[src/rtl/video_timing_gen_if.sv]
// Screen-side bundle: framebuffer read port, palette write port, genlock request and pin-aligned video outputs.
// master = timing generator, slave = framebuffer/palette host and display pins.
interface video_timing_gen_if #(
    parameter int ADDR_W = 19,
    parameter int R_W    = 5,
    parameter int G_W    = 5,
    parameter int B_W    = 5
);
    logic                     fb_rd_en;
    logic [ADDR_W-1:0]        fb_addr;
    logic [3:0]               fb_data;
    logic                     pal_we;
    logic [3:0]               pal_idx;
    logic [R_W+G_W+B_W-1:0]   pal_rgb;
    logic                     frame_sync_in;
    logic                     hsync;
    logic                     vsync;
    logic                     de;
    logic [R_W-1:0]           red;
    logic [G_W-1:0]           green;
    logic [B_W-1:0]           blue;
    logic                     frame_start;

    modport master (
        output fb_rd_en, fb_addr, hsync, vsync, de, red, green, blue, frame_start,
        input  fb_data, pal_we, pal_idx, pal_rgb, frame_sync_in
    );

    modport slave (
        input  fb_rd_en, fb_addr, hsync, vsync, de, red, green, blue, frame_start,
        output fb_data, pal_we, pal_idx, pal_rgb, frame_sync_in
    );
endinterface

[src/rtl/video_timing_gen.sv]
// Display timing generator: h/v counters, linear framebuffer addressing, 16-entry palette, pin-aligned sync/de/RGB.
// Address-to-pin latency RD_LAT+1 clocks, free-running (no backpressure); VTG_GENLOCK_EN adds frame_sync_in genlock.
module video_timing_gen #(
    parameter int H_ACTIVE  = 640,
    parameter int H_FP      = 16,
    parameter int H_SYNC    = 96,
    parameter int H_BP      = 48,
    parameter int V_ACTIVE  = 480,
    parameter int V_FP      = 10,
    parameter int V_SYNC    = 2,
    parameter int V_BP      = 33,
    parameter bit HSYNC_POL = 1'b0,
    parameter bit VSYNC_POL = 1'b0,
    parameter int R_W       = 5,
    parameter int G_W       = 5,
    parameter int B_W       = 5,
    parameter int ADDR_W    = 19,
    parameter int RD_LAT    = 1
) (
    input  logic               clock,
    input  logic               reset_n,
    video_timing_gen_if.master bus
);
    localparam int H_TOTAL   = H_ACTIVE + H_FP + H_SYNC + H_BP;
    localparam int V_TOTAL   = V_ACTIVE + V_FP + V_SYNC + V_BP;
    localparam int HW        = $clog2(H_TOTAL);
    localparam int VW        = $clog2(V_TOTAL);
    localparam int RGB_W     = R_W + G_W + B_W;
    localparam int HS_START  = H_ACTIVE + H_FP;
    localparam int HS_END    = HS_START + H_SYNC;
    localparam int VS_START  = V_ACTIVE + V_FP;
    localparam int VS_END    = VS_START + V_SYNC;

    if (longint'(H_ACTIVE) * longint'(V_ACTIVE) > (longint'(1) << ADDR_W)) begin : g_bad_addr_w
        $error("video_timing_gen: H_ACTIVE*V_ACTIVE does not fit in ADDR_W bits");
    end
    if (RD_LAT < 1 || RD_LAT > 4) begin : g_bad_rd_lat
        $error("video_timing_gen: RD_LAT must be 1..4");
    end

    typedef struct packed {
        logic act;
        logic hs;
        logic vs;
        logic org;
    } side_t;

    logic              run;
    logic [HW-1:0]     h_cnt;
    logic [VW-1:0]     v_cnt;
    logic [ADDR_W-1:0] fb_addr_q;
    logic [31:0]       h_ext;
    logic [31:0]       v_ext;
    logic              h_last;
    logic              v_last;
    logic              at_origin;
    logic              active;
    logic              gen_load;
    side_t             cur_side;
    side_t [RD_LAT:0]  dl;
    logic [RGB_W-1:0]  pal [16];
    logic [RGB_W-1:0]  rgb_q;

    assign h_ext     = 32'(h_cnt);
    assign v_ext     = 32'(v_cnt);
    assign h_last    = (h_ext == H_TOTAL - 1);
    assign v_last    = (v_ext == V_TOTAL - 1);
    assign at_origin = (h_cnt == '0) && (v_cnt == '0);
    assign active    = run && (h_ext < H_ACTIVE) && (v_ext < V_ACTIVE);

`ifdef VTG_GENLOCK_EN
    // Sync flops reset high so a request already asserted across reset is not seen as an edge.
    logic [2:0] fs_q;
    always_ff @(posedge clock or negedge reset_n) begin
        if (!reset_n) fs_q <= 3'b111;
        else          fs_q <= {fs_q[1:0], bus.frame_sync_in};
    end
    assign gen_load = run && fs_q[1] && !fs_q[2] && !at_origin;
`else
    logic unused_frame_sync;
    assign unused_frame_sync = bus.frame_sync_in;
    assign gen_load          = 1'b0;
`endif

    always_ff @(posedge clock or negedge reset_n) begin
        if (!reset_n) begin
            run       <= 1'b0;
            h_cnt     <= '0;
            v_cnt     <= '0;
            fb_addr_q <= '0;
        end else if (!run) begin
            run <= 1'b1;
        end else if (gen_load) begin
            h_cnt     <= '0;
            v_cnt     <= '0;
            fb_addr_q <= '0;
        end else begin
            if (h_last) begin
                h_cnt <= '0;
                v_cnt <= v_last ? '0 : v_cnt + VW'(1);
            end else begin
                h_cnt <= h_cnt + HW'(1);
            end
            if (h_last && v_last)  fb_addr_q <= '0;
            else if (active)       fb_addr_q <= fb_addr_q + ADDR_W'(1);
        end
    end

    assign cur_side.act = active;
    assign cur_side.hs  = (h_ext >= HS_START) && (h_ext < HS_END);
    assign cur_side.vs  = (v_ext >= VS_START) && (v_ext < VS_END);
    assign cur_side.org = run && at_origin;

    // Sideband travels alongside the framebuffer read so it lands on the pins with its pixel.
    always_ff @(posedge clock or negedge reset_n) begin
        if (!reset_n) dl <= '0;
        else          dl <= {dl[RD_LAT-1:0], cur_side};
    end

    // Lookups read the pre-write contents, so a same-cycle write shows up on the next use.
    always_ff @(posedge clock or negedge reset_n) begin
        if (!reset_n) begin
            for (int i = 0; i < 16; i++) pal[i] <= '0;
        end else if (bus.pal_we) begin
            pal[bus.pal_idx] <= bus.pal_rgb;
        end
    end

    always_ff @(posedge clock or negedge reset_n) begin
        if (!reset_n) rgb_q <= '0;
        else          rgb_q <= dl[RD_LAT-1].act ? pal[bus.fb_data] : '0;
    end

    assign bus.fb_rd_en    = active;
    assign bus.fb_addr     = fb_addr_q;
    assign bus.de          = dl[RD_LAT].act;
    assign bus.hsync       = dl[RD_LAT].hs ^ ~HSYNC_POL;
    assign bus.vsync       = dl[RD_LAT].vs ^ ~VSYNC_POL;
    assign bus.frame_start = dl[RD_LAT].org;
    assign bus.red         = rgb_q[RGB_W-1 -: R_W];
    assign bus.green       = rgb_q[B_W +: G_W];
    assign bus.blue        = rgb_q[0 +: B_W];
endmodule

[src/flat_wrapper.sv]
// flat-port wrapper written by rule: the top's interface ports become plain ports
module video_timing_gen_flat 
#(
    parameter int H_ACTIVE  = 640,
    parameter int H_FP      = 16,
    parameter int H_SYNC    = 96,
    parameter int H_BP      = 48,
    parameter int V_ACTIVE  = 480,
    parameter int V_FP      = 10,
    parameter int V_SYNC    = 2,
    parameter int V_BP      = 33,
    parameter bit HSYNC_POL = 1'b0,
    parameter bit VSYNC_POL = 1'b0,
    parameter int R_W       = 5,
    parameter int G_W       = 5,
    parameter int B_W       = 5,
    parameter int ADDR_W    = 19,
    parameter int RD_LAT    = 1
)
  (clock, reset_n, bus_fb_rd_en, bus_fb_addr, bus_hsync, bus_vsync, bus_de, bus_red, bus_green, bus_blue, bus_frame_start, bus_fb_data, bus_pal_we, bus_pal_idx, bus_pal_rgb, bus_frame_sync_in);
  video_timing_gen_if #(.ADDR_W(ADDR_W), .R_W(R_W), .G_W(G_W), .B_W(B_W)) bus_i ();
  input  logic clock;
  input  logic reset_n;
  output wire logic [$bits(bus_i.fb_rd_en)-1:0] bus_fb_rd_en;
  output wire logic [$bits(bus_i.fb_addr)-1:0] bus_fb_addr;
  output wire logic [$bits(bus_i.hsync)-1:0] bus_hsync;
  output wire logic [$bits(bus_i.vsync)-1:0] bus_vsync;
  output wire logic [$bits(bus_i.de)-1:0] bus_de;
  output wire logic [$bits(bus_i.red)-1:0] bus_red;
  output wire logic [$bits(bus_i.green)-1:0] bus_green;
  output wire logic [$bits(bus_i.blue)-1:0] bus_blue;
  output wire logic [$bits(bus_i.frame_start)-1:0] bus_frame_start;
  input wire logic [$bits(bus_i.fb_data)-1:0] bus_fb_data;
  input wire logic [$bits(bus_i.pal_we)-1:0] bus_pal_we;
  input wire logic [$bits(bus_i.pal_idx)-1:0] bus_pal_idx;
  input wire logic [$bits(bus_i.pal_rgb)-1:0] bus_pal_rgb;
  input wire logic [$bits(bus_i.frame_sync_in)-1:0] bus_frame_sync_in;
  assign bus_fb_rd_en = bus_i.fb_rd_en;
  assign bus_fb_addr = bus_i.fb_addr;
  assign bus_hsync = bus_i.hsync;
  assign bus_vsync = bus_i.vsync;
  assign bus_de = bus_i.de;
  assign bus_red = bus_i.red;
  assign bus_green = bus_i.green;
  assign bus_blue = bus_i.blue;
  assign bus_frame_start = bus_i.frame_start;
  assign bus_i.fb_data = bus_fb_data;
  assign bus_i.pal_we = bus_pal_we;
  assign bus_i.pal_idx = bus_pal_idx;
  assign bus_i.pal_rgb = bus_pal_rgb;
  assign bus_i.frame_sync_in = bus_frame_sync_in;
  video_timing_gen #(.H_ACTIVE(H_ACTIVE), .H_FP(H_FP), .H_SYNC(H_SYNC), .H_BP(H_BP), .V_ACTIVE(V_ACTIVE), .V_FP(V_FP), .V_SYNC(V_SYNC), .V_BP(V_BP), .HSYNC_POL(HSYNC_POL), .VSYNC_POL(VSYNC_POL), .R_W(R_W), .G_W(G_W), .B_W(B_W), .ADDR_W(ADDR_W), .RD_LAT(RD_LAT)) u_core (.clock(clock), .reset_n(reset_n), .bus(bus_i));
endmodule
[config.mk]
export PLATFORM = ihp-sg13g2
export DESIGN_NAME = video_timing_gen_flat
export DESIGN_NICKNAME = d
export VERILOG_FILES = /design/src/rtl/video_timing_gen_if.sv /design/src/rtl/video_timing_gen.sv /design/src/flat_wrapper.sv
export SDC_FILE = /design/constraint.sdc
export NUM_CORES = 1
export LEC_CHECK = 0
export BUFFER_PORTS_ARGS = -buffer_cell sg13g2_buf_2
export CAP_MARGIN = 20
export CORE_UTILIZATION = 50
export CTS_CLUSTER_SIZE = 7
export DETAILED_ROUTE_END_ITERATION = 16
export PLACE_DENSITY = 0.7
export SLEW_MARGIN = 0
export SYNTH_ARGS = -nofsm -noshare
export SYNTH_HDL_FRONTEND = slang
export SYNTH_SLANG_ARGS = --single-unit
[constraint.sdc]
create_clock -name clock -period 1.3 [get_ports clock]
set_input_delay 0.065 -clock clock [delete_from_list [all_inputs] [get_ports clock]]
set_output_delay 0.065 -clock clock [all_outputs]
set_load 0.02 [all_outputs]
; ---- Word-level counts from Yosys, hierarchy flattened
; Index checks and enable logic that the tools add are counted.
[word_totals]
output_inout_bits = 39
in_bits = 27
elab_cells = 71
reg_bits = 303
[classes]
bitwise = 4
n_reduce_logical = 13
addsub = 3
eq_ne = 2
order_cmp = 9
muxes = 11
[op_table]
columns = cell, count
row1 = bitwise mux 240 bit, 1
row2 = binary-select mux 15 bit (select 4 bit), 1
row3 = demux 15 bit (select 4 bit), 1
row4 = two-way mux 15 bit, 4
row5 = two-way mux 19 bit, 2
row6 = adder 10 x 1 -> 10 bit (second input constant), 2
row7 = == test 10 bit (second input constant), 2
row8 = zero test 10 bit, 2
row9 = less-than comparator 10 bit (second input constant), 2
row10 = less-than comparator 10 x 9 -> 1 bit (second input constant), 2
row11 = two-way mux 10 bit, 2
row12 = adder 19 x 1 -> 19 bit (second input constant), 1
row13 = greater-or-equal comparator 10 bit (second input constant), 1
row14 = greater-or-equal comparator 10 x 9 -> 1 bit (second input constant), 1
row15 = greater-or-equal comparator 5 bit (second input constant), 2
row16 = NOT 4 -> 5 bit, 2
row17 = logical AND 1 bit, 8
row18 = less-than comparator 5 x 1 -> 1 bit (second input constant), 1
row19 = AND reduction 2 bit, 2
row20 = NOT 1 bit, 2
row21 = nonzero test 2 bit, 1

; ---- Logic depth before layout (Yosys ltp)
[logic_depth]
depth_word = 6
mapped_depth = 9

; ---- Least setup slack after synthesis
; No wires, ideal clock.
[synth_path]
kind = reg2reg
start = reg u_core.run
end = reg u_core.fb_addr_q[14], in the netlist u_core.bus.fb_addr[14]
setup_ps = 125
t_arrival_ps = 1018
period_less_slack_ps = 1143
stages_incl_launch_ff = 10
slack_ps = 157
path_cell_list = dfrbpq_1 -> buf_8 -> and4_1 -> buf_4 -> and4_1 -> buf_8 -> and2_1 -> buf_8 -> buf_8 -> a21oi_1
[synth_via]
elab_chain_len = 4
[synth_lines]
columns = item, line_no
row1 = "start, declared", video_timing_gen.sv:48  ; logic run;
row2 = "start signal, assigned", video_timing_gen.sv:87  ; run <= 1'b0;
row3 = "start signal, assigned", video_timing_gen.sv:92  ; run <= 1'b1;
row4 = logical AND 1 bit (2 in series), video_timing_gen.sv:69  ; assign active = run && (h_ext < H_ACTIVE) && (v_ext < V_ACTIVE);
row5 = nonzero test 2 bit (no source line), --
row6 = AND reduction 2 bit (no source line) (*), --
row7 = "end signal, assigned", video_timing_gen.sv:105  ; else if (active) fb_addr_q <= fb_addr_q + ADDR_W'(1);
row8 = "end, declared", video_timing_gen.sv:51  ; logic [ADDR_W-1:0] fb_addr_q;
; Every way passes the cells marked *; elsewhere a longest branch is shown, timed or not.
; A chain may end at the register's enable or synchronous reset.

; ---- Final worst setup path
[layout_path]
start = reg u_core.h_cnt[8]
end = reg u_core.fb_addr_q[11], in the netlist u_core.bus.fb_addr[11]
[layout_via]
elab_chain_len = 5
elab_cells_between_ends = 8
classes_between = order compare (1) / eq/ne (1) / mux (1) / reduce/logical (5)
[layout_lines]
columns = item, line_no
row1 = "start, declared", video_timing_gen.sv:49  ; logic [HW-1:0] h_cnt;
row2 = "start signal, assigned", video_timing_gen.sv:102  ; h_cnt <= h_cnt + HW'(1);
row3 = less-than comparator 10 bit, video_timing_gen.sv:69
row4 = logical AND 1 bit (2 in series), video_timing_gen.sv:69
row5 = nonzero test 2 bit (no source line), --
row6 = AND reduction 2 bit (no source line), --
; Parallel ways exist; a longest one is shown, timed or not.

==> results.py <==
metrics = {
    "worst_hold_path": {
        "min-delay-start": "bus_pal_rgb[2]",
        "hold_path_class": "primary input to register",
        "min_to": "u_core.pal[32]",
        "min_path_cells": 3,
    },
    "floorplan": {
        "die_w_um": 261,
        "rows": 59,
        "ios": 66,
        "taps": 0,
        "coreArea_um2": 50200,
        "initial_core_util": 0.508,
        "die_h_um": 261,
        "dieArea_um2": 68000,
    },
    "critical_path": {
        "required_ns": 1.49,
        "reg2reg_from": "u_core.h_cnt[8]",
        "r2r_slack_ns": 0.06,
        "worstPathMaxFanout": 8,
        "crit_type": "register to register",
        "end_kind": "register",
        "reg2regPathDepth": 7,
        "worstPathArrival_ns": 1.43,
        "r2r-end": "u_core.bus.fb_addr[11]",
        "start_kind": "register",
    },
    "global_route": {
        "grt_use_metal3": 0.141,
        "grt_antenna_before_repair": 0,
        "grt_first_pass_wirelength_um": 67100,
        "grt_overflow": 0,
        "grt_max_degree": 9,
        "grt_util_metal2": 0.204,
        "gr-usage-metal4": 0.000507,
        "gr-max-usage-layer": "Metal2",
        "grt_pass1_vias": 9132,
        "grt_use_total": 0.0847,
    },
    "place": {
        "post-place-ws_ns": 0.0729,
        "place_hpwl_um": 31600,
        "io_buffers": 64,
        "routabilityCongestion": 0.501,
    },
    "timing": {
        "drv_fanout": 0,
        "rsz0062_at_grt": "yes",
        "fmax_ghz": 0.810,
        "setup_slack_ns": 0.0647,
        "finalSetupViolCount": 0,
        "min_period_over_period": 0.950,
        "fin_crit_ns": 1.24,
        "holdWs_ns": 0.113,
        "fin_skew_ns": 0.00598,
        "report.final.hold_viol_count": 0,
        "worstMarginPinSlew_ns": 0.317,
        "slew_headroom": 0.874,
        "tns_ns": 0,
        "slew_viol_final": 0,
    },
    "routing": {
        "post_drt_wl_per_cell_um": 37.5,
        "routed_via_density": 7.11,
        "first_pass_iters": 4,
        "drc": 0,
        "drt_iter0_markers": 375,
        "antenna_left": 0,
        "vias": 8348,
        "wl_um": 44000,
    },
    "clocking": {
        "cts-htree-levels": 3,
        "clkLatencyLatePin_ns": 0.32,
        "cts_root_buf": "buf_8",
        "cts_buffers": 53,
        "clock-sinks": 303,
        "cts_tree": "done",
        "clockBufferDepth": 3,
        "path_clk_slew_ns": 0.02,
    },
    "status": {
        "run_status": "finished, final reports clean",
    },
    "pwr": {
        "power_density_nw_per_um2": 922,
        "switching_share": 0.166,
        "pwr-share-comb": 0.099,
        "p_int_mw": 22.8,
        "power_switching_mw": 4.53,
        "vdd_drop_max_mv": 11.7,
        "power_leakage_nw": 1540,
        "pwr-share-clk": 0.321,
        "power_frac_seq": 0.579,
    },
    "synth": {
        "ys_seq_area_frac": 0.582,
        "synth_top_cell_area_share": 0.582,
        "synthFlopType": "dfrbpq_1",
        "syn_nets": 974,
        "synth_cell_type_count": 38,
        "syn_area_um2": 25500,
        "yosys_warnings": 1,
        "synth_seq_cells": 303,
        "syn_avg_cell_area_um2": 26.9,
        "synth_area_leaders": "dfrbpq_1 (58%), mux2_1 (17%), mux4_1 (11%)",
        "yosysTopAreaCell": "dfrbpq_1",
        "syn_inst": 947,
    },
    "job": {
        "cap_violations": 0,
    },
    "layout": {
        "nNetsFinal": 1198,
        "layout-drive-gt1-share": 0.196,
        "antenna_cells": 0,
        "area_delta_synth_final_pct": 16.5,
        "utilization": 0.591,
    },
}
[power by group through the flow]
stage               clock (mW)  combinational (mW)  sequential (mW)
floorplan                    0                1.95             15.8
global placement             0                2.64             15.9
detailed placement           0                2.68             15.9
CTS                       8.82                2.74             15.9
global route              9.15                2.95             16.0
finish                    8.79                2.72             15.9
[routing by layer]
metal	up-vias	wire length (um)	share of wire
Metal1	4244	-	-
Metal2	3963	22900	0.52
Metal3	141	20200	0.46
Metal4	0	919	0.021
Metal5	-	0	0
[sequential cells by signal, indices dropped and copies added (netlist names)]
name,flops
u_core.pal,240
u_core.v_cnt,10
u_core.h_cnt,10
u_core.bus.de,1
u_core.dl,6
u_core.run,1
u_core.bus.frame_start,1
u_core.rgb_q,15
u_core.bus.fb_addr,19
[area by class of cell]
cell class / instances / area, um2
multi-input combinational: 528 / 9570
tie: 1 / 7.26
sequential: 303 / 14900
fill: 2326 / 20500
timing repair buffer: 270 / 2750
inverter: 14 / 81.6
clock buffer: 58 / 2430
[through the flow]
| stage | power [mW] | instances | cell area (um2) |
|---|---|---|---|
| finish | 27.4 | 1174 | 29700 |
| global route | 28.1 | 1174 | 29700 |
| CTS | 27.4 | 1172 | 29600 |
| detailed placement | 18.6 | 1095 | 26900 |
| global placement | 18.5 | 1095 | 26900 |
| floorplan | 17.7 | 947 | 25500 |
[cell usage in the layout, fill, tap and decap left out, types with 8 or more instances in the layout]
| cell type | n |
|---|---|
| a21oi_1 | 23 |
| and2_1 | 26 |
| and4_1 | 9 |
| buf_1 | 120 |
| buf_16 | 50 |
| buf_2 | 103 |
| buf_4 | 8 |
| buf_8 | 32 |
| dfrbpq_1 | 298 |
| dlygate4sd3_1 | 15 |
| inv_1 | 13 |
| mux2_1 | 244 |
| mux4_1 | 75 |
| nand2_1 | 16 |
| nand3_1 | 17 |
| nand4_1 | 15 |
| nor2_2 | 12 |
| o21ai_1 | 18 |
| xnor2_1 | 9 |
[how the worst max path moves through the flow]
stage,slack [ns],to,from,cells past startpoint
3_5_place_dp,0.07,u_core.bus.fb_addr[11],u_core.run,6
4_1_cts,0.006,bus_fb_rd_en,u_core.h_cnt[7],6
5_1_grt,-0.007,u_core.bus.fb_addr[18],u_core.h_cnt[8],7
3_3_place_gp,0.09,u_core.bus.fb_addr[12],u_core.h_cnt[7],6
2_1_floorplan,0.16,u_core.bus.fb_addr[14],u_core.run,9
6_report,0.06,u_core.bus.fb_addr[11],u_core.h_cnt[8],7
[worst max-delay path, stage by stage (launching register included)]
cell and delay (ns):
dfrbpq_2 0.19, o21ai_1 0.16, nand3_1 0.15, buf_8 0.11, buf_4 0.09, buf_2 0.11, or4_1 0.21, a21oi_1 0.09
[logic make-up (layout without fill, tap and decap cells)]
| kind of cell | Yosys count | after routing | synth area share |
|---|---|---|---|
| other | 1 | 1 | 0.000285 |
| and+or+nand+nor | 146 | 146 | 0.0629 |
| buffers and inverters | 115 | 342 | 0.0423 |
| DFF | 303 | 303 | 0.582 |
| muxes | 319 | 319 | 0.286 |
| xor gates and xnor gates | 14 | 14 | 0.00797 |
| AOI/OAI and AO/OA | 49 | 49 | 0.0185 |
[Yosys cell counts (4+ instances only)]
cell,number
nor2_2,12
o21ai_1,18
nor2_1,4
xor2_1,5
nand4_1,15
nand3b_1,5
buf_2,32
a21oi_1,23
and3_1,4
nand2_1,16
nor3_1,5
nor4_2,5
and2_1,26
and4_1,9
or4_1,4
nor3_2,6
buf_4,8
or3_1,6
buf_1,52
dfrbpq_1,303
mux2_1,244
buf_8,9
xnor2_1,9
mux4_1,75
inv_1,13
nand3_1,17
[repair_timing]
| action | in CTS | in global routing |
|---|---|---|
| hold endpoints to repair | 45 | 0 |
| endpoints found under the setup margin | 1 | 7 |
| setup buffers | 4 | 2 |
| pin swaps | 3 | 4 |
| resized for setup | 4 | 9 |
| hold buffers | 15 | 0 |
(Power assumes the default switching activity.)
